$ cat config.mk
export PLATFORM = ihp-sg13g2
export DESIGN_NAME = l1i_refill_responder
export DESIGN_NICKNAME = d
export VERILOG_FILES = /design/src/rtl/l1i_pkg.sv /design/src/rtl/l1i_refill_responder.sv
export SDC_FILE = /design/constraint.sdc
export NUM_CORES = 1
export LEC_CHECK = 0
export ABC_AREA = 1
export ABC_CLOCK_PERIOD_IN_PS = 3600
export BUFFER_PORTS_ARGS = -buffer_cell sg13g2_buf_2
export CAP_MARGIN = 30
export CELL_PAD_IN_SITES_DETAIL_PLACEMENT = 1
export CELL_PAD_IN_SITES_GLOBAL_PLACEMENT = 2
export CORE_MARGIN = 24
export CORE_UTILIZATION = 37
export DETAILED_ROUTE_END_ITERATION = 6
export HOLD_SLACK_MARGIN = 0.08
export PLACE_DENSITY = 0.92
export SETUP_SLACK_MARGIN = 0.4
export SLEW_MARGIN = 20
export SYNTH_ARGS = -nofsm -noshare
export SYNTH_HDL_FRONTEND = slang
export SYNTH_SLANG_ARGS = --single-unit
$ cat constraint.sdc
create_clock -name clk -period 3.6 [get_ports clk]
set_input_delay 0.54 -clock clk [delete_from_list [all_inputs] [get_ports clk]]
set_output_delay 0.54 -clock clk [all_outputs]
set_load 0.05 [all_outputs]
$ cat src/rtl/l1i_pkg.sv
// Definitions shared between the L1 instruction cache and its refill responder.
// Address split is TAG/INDEX/OFFSET = 23/5/4 over a 32-bit byte address.
package l1i_pkg;

    localparam int LINE_WORDS  = 4;
    localparam int TAG_W       = 23;
    localparam int INDEX_W     = 5;
    localparam int OFFSET_W    = 4;
    localparam int LINE_ADDR_W = TAG_W + INDEX_W;
    localparam int BEAT_W      = $clog2(LINE_WORDS);

    typedef enum logic [2:0] {
        ST_IDLE,
        ST_FETCH,
        ST_CAPT,
        ST_WAIT,
        ST_BEAT,
        ST_DONE
    } state_t;

    // Word address of a given beat within a line.
    function automatic logic [LINE_ADDR_W+BEAT_W-1:0] word_addr(
        input logic [LINE_ADDR_W-1:0] line,
        input logic [BEAT_W-1:0]      beat
    );
        return {line, beat};
    endfunction

endpackage

$ cat src/rtl/l1i_refill_responder.sv
// Serves an L1I line miss by reading four words from a word SRAM and returning
// them as single-cycle beats, with WAIT_CYCLES idle cycles ahead of each beat.
module l1i_refill_responder
    import l1i_pkg::*;
#(
    parameter int WAIT_CYCLES = 2
) (
    input  logic        clk,
    input  logic        rst,
    input  logic        I_req,
    input  logic [31:0] I_addr,
    input  logic        axi_valid,
    output logic [31:0] I_out,
    output logic        axi_ready,
    output logic        mem_en,
    output logic [29:0] mem_addr,
    input  logic [31:0] mem_rdata,
    output logic        busy,
    output logic [15:0] line_count
);

    state_t                  r_state;
    logic [BEAT_W-1:0]       r_beat;
    logic [3:0]              r_wait;
    logic [LINE_ADDR_W-1:0]  r_line;
    logic [31:0]             r_data;
    logic [31:0]             r_out;
    logic                    r_axi_ready;
    logic                    r_mem_en;
    logic [29:0]             r_mem_addr;
    logic                    r_busy;
    logic [15:0]             r_line_count;

    // Byte offset within the line carries no information for a whole-line refill.
    logic w_unused_offset;
    assign w_unused_offset = ^I_addr[OFFSET_W-1:0];

    // Outputs are registered: each transition sets the outputs of the state it enters.
    always_ff @(posedge clk or posedge rst) begin
        if (rst) begin
            r_state      <= ST_IDLE;
            r_beat       <= '0;
            r_wait       <= '0;
            r_line       <= '0;
            r_data       <= '0;
            r_out        <= '0;
            r_axi_ready  <= 1'b0;
            r_mem_en     <= 1'b0;
            r_mem_addr   <= '0;
            r_busy       <= 1'b0;
            r_line_count <= '0;
        end else begin
            r_out       <= '0;
            r_axi_ready <= 1'b0;
            r_mem_en    <= 1'b0;
            r_mem_addr  <= '0;
            case (r_state)
                ST_IDLE: begin
                    if (axi_valid && I_req) begin
                        r_line     <= I_addr[31:OFFSET_W];
                        r_beat     <= '0;
                        r_state    <= ST_FETCH;
                        r_mem_en   <= 1'b1;
                        r_mem_addr <= word_addr(I_addr[31:OFFSET_W], '0);
                        r_busy     <= 1'b1;
                    end
                end
                ST_FETCH: begin
                    r_state <= ST_CAPT;
                end
                ST_CAPT: begin
                    r_data <= mem_rdata;
                    if (WAIT_CYCLES > 0) begin
                        r_wait  <= 4'(WAIT_CYCLES);
                        r_state <= ST_WAIT;
                    end else begin
                        r_state     <= ST_BEAT;
                        r_axi_ready <= 1'b1;
                        r_out       <= mem_rdata;
                    end
                end
                ST_WAIT: begin
                    if (r_wait <= 4'd1) begin
                        r_wait      <= '0;
                        r_state     <= ST_BEAT;
                        r_axi_ready <= 1'b1;
                        r_out       <= r_data;
                    end else begin
                        r_wait <= r_wait - 4'd1;
                    end
                end
                ST_BEAT: begin
                    // The beat counter only returns to zero via DONE/IDLE, never by wrapping here.
                    if (r_beat == BEAT_W'(LINE_WORDS - 1)) begin
                        r_state <= ST_DONE;
                    end else begin
                        r_beat     <= r_beat + 1'b1;
                        r_state    <= ST_FETCH;
                        r_mem_en   <= 1'b1;
                        r_mem_addr <= word_addr(r_line, r_beat + 1'b1);
                    end
                end
                ST_DONE: begin
                    r_line_count <= r_line_count + 16'd1;
                    r_beat       <= '0;
                    r_state      <= ST_IDLE;
                    r_busy       <= 1'b0;
                end
                default: begin
                    r_state <= ST_IDLE;
                    r_busy  <= 1'b0;
                end
            endcase
        end
    end

    assign I_out      = r_out;
    assign axi_ready  = r_axi_ready;
    assign mem_en     = r_mem_en;
    assign mem_addr   = r_mem_addr;
    assign busy       = r_busy;
    assign line_count = r_line_count;

endmodule

$ cat ihp-sg13g2_excerpts/config.mk
# From ihp-sg13g2/config.mk (excerpt)
# A value set with ?= is a default, which the design's own settings replace.
export DONT_USE_CELLS += \
sg13g2_lgcp_1 \
sg13g2_sighold \
sg13g2_slgcp_1 \
sg13g2_dfrbp_2
export IO_PLACER_V ?= Metal2
export IO_PLACER_H ?= Metal3
export MIN_ROUTING_LAYER    ?= Metal2
export MAX_ROUTING_LAYER    ?= Metal5
$ cat ihp-sg13g2_excerpts/tech.lef
# From ihp-sg13g2/lef/sg13g2_tech.lef (excerpt)
LAYER Metal1
  TYPE ROUTING ;
  DIRECTION HORIZONTAL ;
  PITCH 0.42 ;
  WIDTH 0.16 ;
END Metal1
LAYER Metal2
  TYPE ROUTING ;
  DIRECTION VERTICAL ;
  PITCH 0.48 ;
  WIDTH 0.20 ;
END Metal2
LAYER Metal3
  TYPE ROUTING ;
  DIRECTION HORIZONTAL ;
  PITCH 0.42 ;
  WIDTH 0.20 ;
END Metal3
LAYER Metal4
  TYPE ROUTING ;
  DIRECTION VERTICAL ;
  PITCH 0.48 ;
  WIDTH 0.20 ;
END Metal4
LAYER Metal5
  TYPE ROUTING ;
  DIRECTION HORIZONTAL ;
  PITCH 0.42 ;
  WIDTH 0.20 ;
END Metal5
# From ihp-sg13g2/lef/sg13g2_stdcell.lef (excerpt)
SITE CoreSite
  CLASS CORE ;
  SIZE 0.48 BY 3.78 ;
END CoreSite
$ cat ihp-sg13g2_excerpts/setRC.tcl
# From ihp-sg13g2/setRC.tcl (excerpt)
# kohm/um and pF/um, for estimates until the routed wires are extracted.
set_layer_rc -layer Metal2 -resistance 2.53519E-03 -capacitance 1.69121E-04
set_layer_rc -layer Metal3 -resistance 1.54329E-03 -capacitance 1.82832E-04
set_layer_rc -layer Metal4 -resistance 6.31424E-04 -capacitance 1.66454E-04
set_layer_rc -layer Metal5 -resistance 6.84051E-04 -capacitance 8.57431E-05
set_wire_rc -signal -resistance 2.07259E-03 -capacitance 1.73072E-04
set_wire_rc -clock -resistance 2.48603E-03 -capacitance 1.44812E-04
$ cat ihp-sg13g2_excerpts/cells.lib
/* An excerpt, not the whole library; the values are those that the flow read. It holds, for a
   selection of cell families, the type with the most instances after synthesis of run 1. It also
   covers part of the worst setup path after layout of run 1. Some of that path's arcs have their
   delay table, in full. The other tables are samples, cut to their first index points. Other cells,
   attributes and tables are omitted. */
/* ihp-sg13g2/lib/sg13g2_stdcell_typ_1p20V_25C.lib */
library (sg13g2_stdcell_typ_1p20V_25C) {
  delay_model : table_lookup;
  capacitive_load_unit (1,pf);
  leakage_power_unit : "1pW";
  time_unit : "1ns";
  voltage_unit : "1V";
  input_threshold_pct_fall : 50;
  input_threshold_pct_rise : 50;
  nom_temperature : 25;
  nom_voltage : 1.2;
  output_threshold_pct_fall : 50;
  output_threshold_pct_rise : 50;
  slew_lower_threshold_pct_fall : 20;
  slew_lower_threshold_pct_rise : 20;
  slew_upper_threshold_pct_fall : 80;
  slew_upper_threshold_pct_rise : 80;
  operating_conditions (sg13g2_stdcell_typ_1p20V_25C) {
    process : 1;
    temperature : 25;
    voltage : 1.2;
  }
  lu_table_template (TIMING_DELAY_7x7ds1) {
    variable_1 : input_net_transition;
    variable_2 : total_output_net_capacitance;
  }
  power_lut_template (passive_POWER_7x1ds1) {
    variable_1 : input_transition_time;
  }
  cell (sg13g2_buf_1) {
    area : 7.2576;
    pin (X) {
      direction : "output";
      function : "A";
      timing () {
        related_pin : "A";
        timing_sense : positive_unate;
        timing_type : combinational;
        cell_rise (TIMING_DELAY_7x7ds1) {
          index_1 ("0.0186, 0.0966, 0.174, 0.3294, 0.6408, 1.263, 2.5074");
          index_2 ("0.001, 0.0234, 0.039, 0.0648, 0.108, 0.18, 0.3");
          values ( \
            "0.0497009, 0.115315, 0.158891, 0.230819, 0.350969, 0.551218, 0.884669", \
            "0.0829743, 0.149228, 0.192875, 0.26469, 0.385024, 0.585176, 0.91895", \
            "0.103788, 0.170779, 0.214343, 0.286279, 0.406452, 0.606907, 0.940268", \
            "0.132908, 0.202704, 0.246186, 0.317797, 0.437829, 0.63809, 0.971759", \
            "0.172056, 0.249008, 0.292117, 0.363637, 0.483223, 0.683356, 1.01661", \
            "0.224761, 0.315172, 0.358203, 0.429152, 0.5489, 0.747993, 1.08054", \
            "0.295565, 0.406667, 0.45348, 0.525325, 0.64542, 0.845755, 1.1786" \
          );
        }
      }
    }
    pin (A) {
      direction : "input";
      capacitance : 0.00226339;
    }
  }
  cell (sg13g2_dfrbpq_1) {
    area : 48.9888;
    cell_leakage_power : 510.516;
    pin (Q) {
      direction : "output";
      function : "IQ";
    }
    pin (CLK) {
      direction : "input";
      capacitance : 0.00276968;
      internal_power () {
        rise_power (passive_POWER_7x1ds1) {
          index_1 ("0.0186, 0.0966");
          values ( \
            "0.0110468, 0.0106605" \
          );
        }
      }
    }
    pin (D) {
      direction : "input";
      capacitance : 0.00141962;
    }
    pin (RESET_B) {
      direction : "input";
      capacitance : 0.00508666;
    }
    ff (IQ,IQN) {
      clear : "RESET_B'";
      clocked_on : "CLK";
      next_state : "D";
    }
  }
  cell (sg13g2_inv_1) {
    area : 5.4432;
    cell_leakage_power : 63.0032;
    pin (Y) {
      direction : "output";
      function : "!(A)";
    }
    pin (A) {
      direction : "input";
      capacitance : 0.00286745;
    }
  }
  cell (sg13g2_nand2_1) {
    area : 7.2576;
    cell_leakage_power : 81.2456;
    pin (Y) {
      direction : "output";
      function : "!(A*B)";
      timing () {
        related_pin : "A";
        timing_sense : negative_unate;
        timing_type : combinational;
        cell_fall (TIMING_DELAY_7x7ds1) {
          index_1 ("0.0186, 0.0966, 0.174, 0.3294, 0.6408, 1.263, 2.5074");
          index_2 ("0.001, 0.0234, 0.039, 0.0648, 0.108, 0.18, 0.3");
          values ( \
            "0.0301493, 0.124142, 0.187883, 0.29313, 0.469409, 0.762919, 1.25192", \
            "0.0529312, 0.165599, 0.230177, 0.335584, 0.511926, 0.805905, 1.2946", \
            "0.0657727, 0.201198, 0.27019, 0.377409, 0.55381, 0.84744, 1.33675", \
            "0.083334, 0.257155, 0.338092, 0.455491, 0.636576, 0.930417, 1.41947", \
            "0.108238, 0.339725, 0.442995, 0.58445, 0.789091, 1.09727, 1.58804", \
            "0.142924, 0.458353, 0.594399, 0.778627, 1.03151, 1.38982, 1.91688", \
            "0.191579, 0.617376, 0.80621, 1.05328, 1.38733, 1.84044, 2.47157" \
          );
        }
      }
    }
    pin (A) {
      direction : "input";
      capacitance : 0.00288593;
    }
    pin (B) {
      direction : "input";
      capacitance : 0.00297812;
    }
  }
  cell (sg13g2_nor2b_1) {
    area : 9.072;
    cell_leakage_power : 130.258;
    pin (Y) {
      direction : "output";
      function : "!(A+!B_N)";
    }
    pin (A) {
      direction : "input";
      capacitance : 0.00292348;
    }
    pin (B_N) {
      direction : "input";
      capacitance : 0.00226593;
    }
  }
  cell (sg13g2_o21ai_1) {
    area : 9.072;
    cell_leakage_power : 126.64;
    pin (Y) {
      direction : "output";
      function : "!((A1+A2)*B1)";
    }
    pin (A1) {
      direction : "input";
      capacitance : 0.00337155;
    }
    pin (A2) {
      direction : "input";
      capacitance : 0.0033406;
    }
    pin (B1) {
      direction : "input";
      capacitance : 0.00320963;
    }
  }
}
; ---- The excerpt's cells in the synthesized netlist of run 1
[synth_cell_usage]
columns = cell, count, area_um2
row1 = dfrbpq_1, 150, 7348.3
row2 = o21ai_1, 75, 680.4
row3 = inv_1, 60, 326.6
row4 = nand2_1, 54, 391.9
row5 = nor2b_1, 27, 244.9
row6 = buf_1, 4, 29.0
row7 = types not in the excerpt (20), 101, 1230.2
row8 = all cells, 471, 10251.4

; ---- Slew, load and delay along the final worst setup path of run 1
; Extracted parasitics: loads include the wires, and delays are computed at the effective capacitance, not at the whole load.
[layout_path_start]
kind = reg-to-reg
launch_clock_arrival_ns = 0.3636
[layout_arcs]
columns = cell, arc, edges, wire_delay_in_ns, input_transition_ns, fanout, load_cap_pF, cell_delay_ns, t_out_ns
row1 = dfrbpq_1, CLK->Q, rise->rise, 0.0000, 0.0248, 3, 0.0181, 0.2090, 0.5726
row2 = inv_2, A->Y, rise->fall, 0.0001, 0.0812, 3, 0.0163, 0.0566, 0.6294
row3 = nor2_1, B->Y, fall->rise, 0.0001, 0.0408, 4, 0.0233, 0.1769, 0.8064
row4 = inv_2, A->Y, rise->fall, 0.0003, 0.2038, 4, 0.0184, 0.0891, 0.8958
row5 = nor2_1, B->Y, fall->rise, 0.0000, 0.0653, 8, 0.0467, 0.3228, 1.2185
row6 = buf_1, A->X, rise->rise, 0.0008, 0.3912, 8, 0.0383, 0.2530, 1.4724
row7 = buf_1, A->X, rise->rise, 0.0005, 0.1626, 5, 0.0247, 0.1711, 1.6440
row8 = buf_1, A->X, rise->rise, 0.0003, 0.1075, 6, 0.0257, 0.1586, 1.8029
row9 = buf_1, A->X, rise->rise, 0.0005, 0.1113, 8, 0.0321, 0.1776, 1.9809
row10 = nand2_1, A->Y, rise->fall, 0.0003, 0.1369, 1, 0.0039, 0.0758, 2.0570
row11 = o21ai_1, B1->Y, fall->rise, 0.0000, 0.0542, 1, 0.0040, 0.0488, 2.1058
[layout_capture]
arrival_time_ns = 2.1058
t_required_ns = 3.8302
setup_slack_ns = 1.7243

==> key figures, run 1 <==
Run status
  • Status: finished with violations
  • Violated checks: fanout limit

Global route
  • First-pass GRT wire length: 31,730 µm
  • Largest net degree at the start of global routing: 17
  • Gr usage total: 0.06223
  • Initial antenna violation count: 0
  • Vias in the first global route: between 4,000 and 5,000
  • Grt ovf: 0

Logic synthesis
  • Synthesized instance count: between 400 and 500
  • Share of the synthesized area in the top cell type: 0.7168
  • Library cells used by synthesis: 26
  • Sequential-to-total area share from yosys stat: 0.7168
  • Avg Inst Size Synth: between 20 and 25 µm²
  • Syn_nets: between 500 and 600
  • Synth area leader: dfrbpq_1
  • Yosys warns: 1
  • Largest cells by area after synthesis: dfrbpq_1 (72%), o21ai_1 (6.6%), nand2_1 (3.8%), mux2_1 (3.7%), inv_1 (3.2%)
  • Yosys reg bits: 150
  • Mapped cell area: between 0.01 and 0.015 mm²

STA
  • Worst slew pin tran: between 300 and 400 ps
  • Max-fanout violation count: 1
  • Tmin final: 1876 ps
  • Final setup viols: 0
  • Worst Skew: 13.46 ps
  • Final hold vios: 0
  • Final Max Tran Viols: 0
  • Worst slew margin: 0.8440
  • Fin Setup TNS: 0 ps
  • Fmax: 533.1 MHz
  • RSZ-0062 raised after global routing: no
  • Final Cycle Share: 0.5210

Worst hold path
  • Min-Delay Path Class: register to register

Power
  • Power share of the combinational group: 0.175
  • Cell area power density: about 460 mW/mm²
  • P_sw: 1.371 mW
  • Overall Power: 6.074 mW
  • Sw Share: 0.2257
  • Clock Power Share: 0.313
  • Maximum vdd drop: between 0.003 and 0.004 V
  • Pleak: 894.6 nW
  • Internal power: approximately 4.7 mW
  • Reg power frac: 0.512

Clock tree
  • H-tree depth: 5
  • Hold buffer count at CTS: 0
  • Worst-Skew Late Latency: about 370 ps
  • Postcts setup bufs: 0
  • CTS resizes: 0
  • Cts bufs inserted: 49
  • Max clock buf depth: 3
  • Reg clk slew, reported paths: around 30 ps
  • Root Buffer: buf_8
  • Clock sinks: 150
  • TritonCTS clock tree: done

Cells and area
  • Final net count: 763
  • Layout area overhead: 28.97%
  • Util after Layout: 0.4898
  • Share of cells above drive strength 1: 0.2902
  • Antenna diodes: 0

Worst setup path
  • CP Data Arrival Time: about 2100 ps
  • Setup CP Type: register to register
  • Startpoint Class: register
  • Crit end category: register
  • Worst EP required: roughly 3800 ps
  • Crit path max fanout: 8

Detailed routing
  • Routed wl Metal4: ~240 µm
  • Routed wire length: around 21,000 µm
  • Detail Route Antenna Nets: 0
  • Wl on Metal2: between 10,000 and 15,000 µm
  • Metal3 WL: about 8000 µm
  • DRT Pass-1 Iters: 4
  • Via count: slightly below 4,000
  • Routed vias/inst: 5.572
  • Avg WL per Cell: just over 30 µm
  • 1st-iter DRT viols: about 190
  • Drt drc: 0

Placed design
  • HPWL Detailed: ~16,000 µm
  • IO Port Bufs: about 140
  • Global placement routability congestion: just over 0.5

Die
  • Die X: around 210 µm
  • Starting density of the core: 0.3798
  • Die H: approximately 210 µm
  • FP Rows: 43
  • Die footprint: roughly 0.046 mm²
  • Tapcells: 0
  • I/O Pins: 149
  • Floorplan core area: ~0.027 mm²

Job
  • MaxCap Viol Count: 0
## sequential cells by signal (all words and copies together) (netlist names)
signal / cells
line_count: 16
r_line: 28
mem_addr: 30
r_beat: 2
I_out: 32
busy: 1
mem_en: 1
r_wait: 4
r_state: 3
axi_ready: 1
r_data: 32
## path summary, 6_finish.rpt
path / start / endpoint / slack [ps] / cells past startpoint
worst min-delay path: r_data[4] / I_out[4] / 270 / 1
worst min register to register: r_data[4] / I_out[4] / 270 / 1
min in group asynchronous: rst / r_line[19] / 460 / 2
max in group asynchronous: rst / mem_addr[8] / 2220 / 6
worst max register to register: r_state[1] / r_data[27] / 1720 / 10
worst max-delay path: r_state[1] / r_data[27] / 1720 / 10
## cell type report
cell class / instances / area [µm²]
clock inverter: 10 / 54.43
timing repair buffer: 190 / 1640
multi-input combinational: 241 / 2324
fill: 1727 / 13770
inverter: 63 / 350.2
sequential: 150 / 7348
clock buffer: 49 / 1504
## cell usage in the layout (no fill, tap or decap), drive strengths merged
master and n:
nor2b 27, nor3 2, mux2 21, xor2 5
dfrbpq 150, nand3b 1, and2 1, or2 1
a221oi 1, and3 1, inv 73, o21ai 75
nand2 58, xnor2 5, nand2b 1, a21oi 11
buf 239, nor2 23, nand3 8
## power by group through the flow
stage               logic (mW)  registers (mW)  clock network (mW)
finish                    1.06            3.11                1.90
global route              1.17            3.14                2.00
CTS                       1.08            3.12                1.92
detailed placement        1.07            3.13                   0
global placement          1.02            3.11                   0
floorplan                0.562            3.34                   0
## cells in the mapped netlist
master    instances
dfrbpq_1        150
o21ai_1          75
inv_1            60
nand2_1          54
nor2b_1          27
nor2_1           22
mux2_1           21
a21oi_1          11
nand3_1           8
buf_2             6
buf_8             5
xnor2_1           5
xor2_1            5
buf_1             4
nand2_2           4
inv_2             3
buf_4             2
a221oi_1          1
and2_1            1
and3_1            1
nand2b_1          1
nand3b_1          1
nor2_2            1
nor3_1            1
nor3_2            1
or2_2             1
## critical path, stage by stage, from the launching register on
cell      delay (ps)
dfrbpq_1         210
inv_2             60
nor2_1           180
inv_2             90
nor2_1           320
buf_1            250
buf_1            170
buf_1            160
buf_1            180
nand2_1           80
o21ai_1           50
## per-layer routing
metal	up-vias	track usage	part of all wire
Metal5	-	0	0
Metal4	0	0.001549	0.011
Metal1	2079	-	-
Metal2	1806	0.1737	0.62
Metal3	32	0.08408	0.37
## through the flow
| stage | cell area, µm² | instances | setup WS [ps] | hold slack (ps) |
|---|---|---|---|---|
| after floorplan | 10250 | 471 | 1548 | 255.9 |
| after global placement | 11660 | 644 | 1709 | 262.8 |
| after detailed placement | 11660 | 644 | 1625 | 265.9 |
| after CTS | 13220 | 703 | 1709 | 269.3 |
| after global routing | 13220 | 703 | 1495 | 257.3 |
| final | 13220 | 703 | 1724 | 270.0 |
## cells by family after synthesis
kind of cell,after synthesis,synth area share
buf+inv,80,0.05646
simple gates,123,0.09788
flops,150,0.7168
xor+xnor,10,0.01416
mux,21,0.03717
compound gates,87,0.07752
No activity file was read; power rests on OpenSTA's default activity.
==> run 2: changes to the inputs <==
--- a/config.mk
+++ b/config.mk
@@ -6,7 +6,7 @@
 export NUM_CORES = 1
 export LEC_CHECK = 0
 export ABC_AREA = 1
-export ABC_CLOCK_PERIOD_IN_PS = 3600
+export ABC_CLOCK_PERIOD_IN_PS = 1900
 export BUFFER_PORTS_ARGS = -buffer_cell sg13g2_buf_2
 export CAP_MARGIN = 30
 export CELL_PAD_IN_SITES_DETAIL_PLACEMENT = 1
==> constraint.sdc (replaced) <==
create_clock -name clk -period 1.9 [get_ports clk]
set_input_delay 0.285 -clock clk [delete_from_list [all_inputs] [get_ports clk]]
set_output_delay 0.285 -clock clk [all_outputs]
set_load 0.05 [all_outputs]
==> run 2 against run 1 <==
Effect of this change:
- the run still ends with fanout limit unresolved
- die area did not move
- worst hold slack worse by 180 ps
- sequential power grew 89%
- final cell count up 3.0%
- cell area increased by 2.4%
- sequential cell count unchanged
==> key figures, run 2 (same netlist as run 1, synthesis figures left out) <==
Power
  • Overall Power: roughly 12 mW
  • Maximum vdd drop: 0.007890 V
  • Cell area power density: between 800 and 900 mW/mm²
  • Pleak: 882.5 nW

STA
  • Max-fanout violation count: 1
  • Fin Setup TNS: 0 ps
  • Tmin final: 1330 ps
  • Final hold vios: 0
  • Final Cycle Share: 0.7002
  • Worst slew pin tran: ~240 ps
  • Final Max Tran Viols: 0
  • Final setup viols: 0
  • Worst slew margin: 0.9060
  • Worst Skew: 4.108 ps
  • RSZ-0062 raised after global routing: no
  • Hold slack final: about 94 ps
  • Fmax: ~750 MHz

Detailed routing
  • Avg WL per Cell: 30.41 µm
  • Routed vias/inst: between 5 and 6
  • Detail Route Antenna Nets: 0
  • Metal3 WL: just under 8000 µm
  • Via count: 4,087
  • 1st-iter DRT viols: between 200 and 250
  • Drt drc: 0
  • Routed wire length: 22,020 µm
  • Routed wl Metal4: approximately 100 µm
  • Wl on Metal2: roughly 14,000 µm
  • DRT Pass-1 Iters: 4

Clock tree
  • TritonCTS clock tree: done
  • Worst-Skew Late Latency: approximately 370 ps
  • H-tree depth: 5
  • Root Buffer: buf_8
  • Postcts setup bufs: 0
  • Reg clk slew, reported paths: 30 ps
  • Clock sinks: 150
  • Cts bufs inserted: 49
  • Max clock buf depth: 3

Cells and area
  • Final net count: just under 800
  • Layout area overhead: 32.05%
  • Most common cell after layout, fill and taps aside: dfrbpq_1
  • Antenna diodes: 0
  • Most frequent cells in the layout: dfrbpq_1 (150), buf_2 (147), o21ai_1 (75), inv_1 (69), nand2_1 (54)
  • # fillers: around 1,700
  • Share of cells above drive strength 1: 0.2901

Die
  • I/O Pins: between 100 and 150
  • Die footprint: ~0.046 mm²
  • Tapcells: 0
  • Floorplan core area: around 0.027 mm²
  • Die H: 214.5 µm
  • Starting density of the core: 0.3798
  • FP Rows: between 40 and 50
  • Die X: ~210 µm

Job
  • MaxCap Viol Count: 0

Worst hold path
  • Min-Delay Path Class: input port to register

Placed design
  • IO Port Bufs: 144
  • HPWL Detailed: between 15,000 and 20,000 µm
  • Global placement routability congestion: approximately 0.5

Worst setup path
  • Startpoint Class: register
  • Setup CP Type: register to register
  • Crit end category: register
  • CP Data Arrival Time: between 1500 and 2000 ps
  • Worst EP required: around 2100 ps
  • Crit path max fanout: 8

Global route
  • Gr usage total: 0.06426
  • First-pass GRT wire length: 32,860 µm
  • Grt ovf: 0
  • Vias in the first global route: 4,416
  • Largest net degree at the start of global routing: 17
  • Initial antenna violation count: 0

Run status
  • Violated checks: fanout limit
  • Status: finished with violations
[run 2: cell count changes in the layout (fill, tap and decap cells not counted), sizes merged]
cell,before,now
buf,239,246
dlygate4sd3,0,14
[run 2: cell type report]
cell class,count,area (µm²),share of cell area
inverters,63,353.8,0.02614
flip-flops and latches,150,7348,0.5428
multi-input cells,241,2328,0.1720
clock inverters,10,54.43,0.004021
repair buffers,211,1949,0.1439
clock buffers,49,1504,0.1111
[run 2: worst paths after layout]
kind                       cells past startpoint              to  slack (ps)     startpoint
min in group asynchronous                      2  line_count[10]         160            rst
setup reg to reg                               8      r_data[24]         570     r_state[1]
hold reg to reg                                1        I_out[4]         270      r_data[4]
setup / recovery                               8      r_data[24]         570     r_state[1]
max in group asynchronous                      5     mem_addr[2]        1160            rst
hold / removal                                 3      r_data[25]          90  mem_rdata[25]
[run 2: routing by layer]
| metal | part of all wire | global-route usage | vias up |
|---|---|---|---|
| Metal2 | 0.64 | 0.1856 | 1922 |
| Metal1 | - | - | 2127 |
| Metal4 | 0.0047 | 0 | 3 |
| Metal5 | 0.00036 | 0 | - |
| Metal3 | 0.36 | 0.08318 | 35 |
[run 2: power breakdown]
part | switching, mW | internal [mW]
registers | 0.247 | 5.64
clock network | 1.10 | 2.51
logic | 1.28 | 0.805
[run 2: timing repair]
| item | 4_1_cts | 5_1_grt |
|---|---|---|
| gates resized for setup | 0 | 1 |
| setup endpoints to repair | 0 | 16 |
| hold buffers | 8 | 6 |
| hold endpoints to repair | 8 | 6 |
[run 2: worst max-delay path, cell delays in order, from the launching register on]
cell and delay [ps]:
dfrbpq_1 210, inv_2 50, nor2_1 190, inv_2 100, nor2_2 150, buf_1 170, buf_1 190, nand2_1 80
o21ai_1 50
[run 2: through the flow]
| stage | instance area (µm²) | setup slack [ps] | util | cells |
|---|---|---|---|---|
| floorplan | 10260 | 753.0 | - | 471 |
| global placement | 11750 | 595.4 | 0.4351 | 651 |
| detailed placement | 11750 | 464.0 | 0.4351 | 651 |
| CTS | 13440 | 448.7 | 0.4977 | 718 |
| global route | 13540 | 436.5 | 0.5015 | 724 |
| finish | 13540 | 569.7 | 0.5015 | 724 |
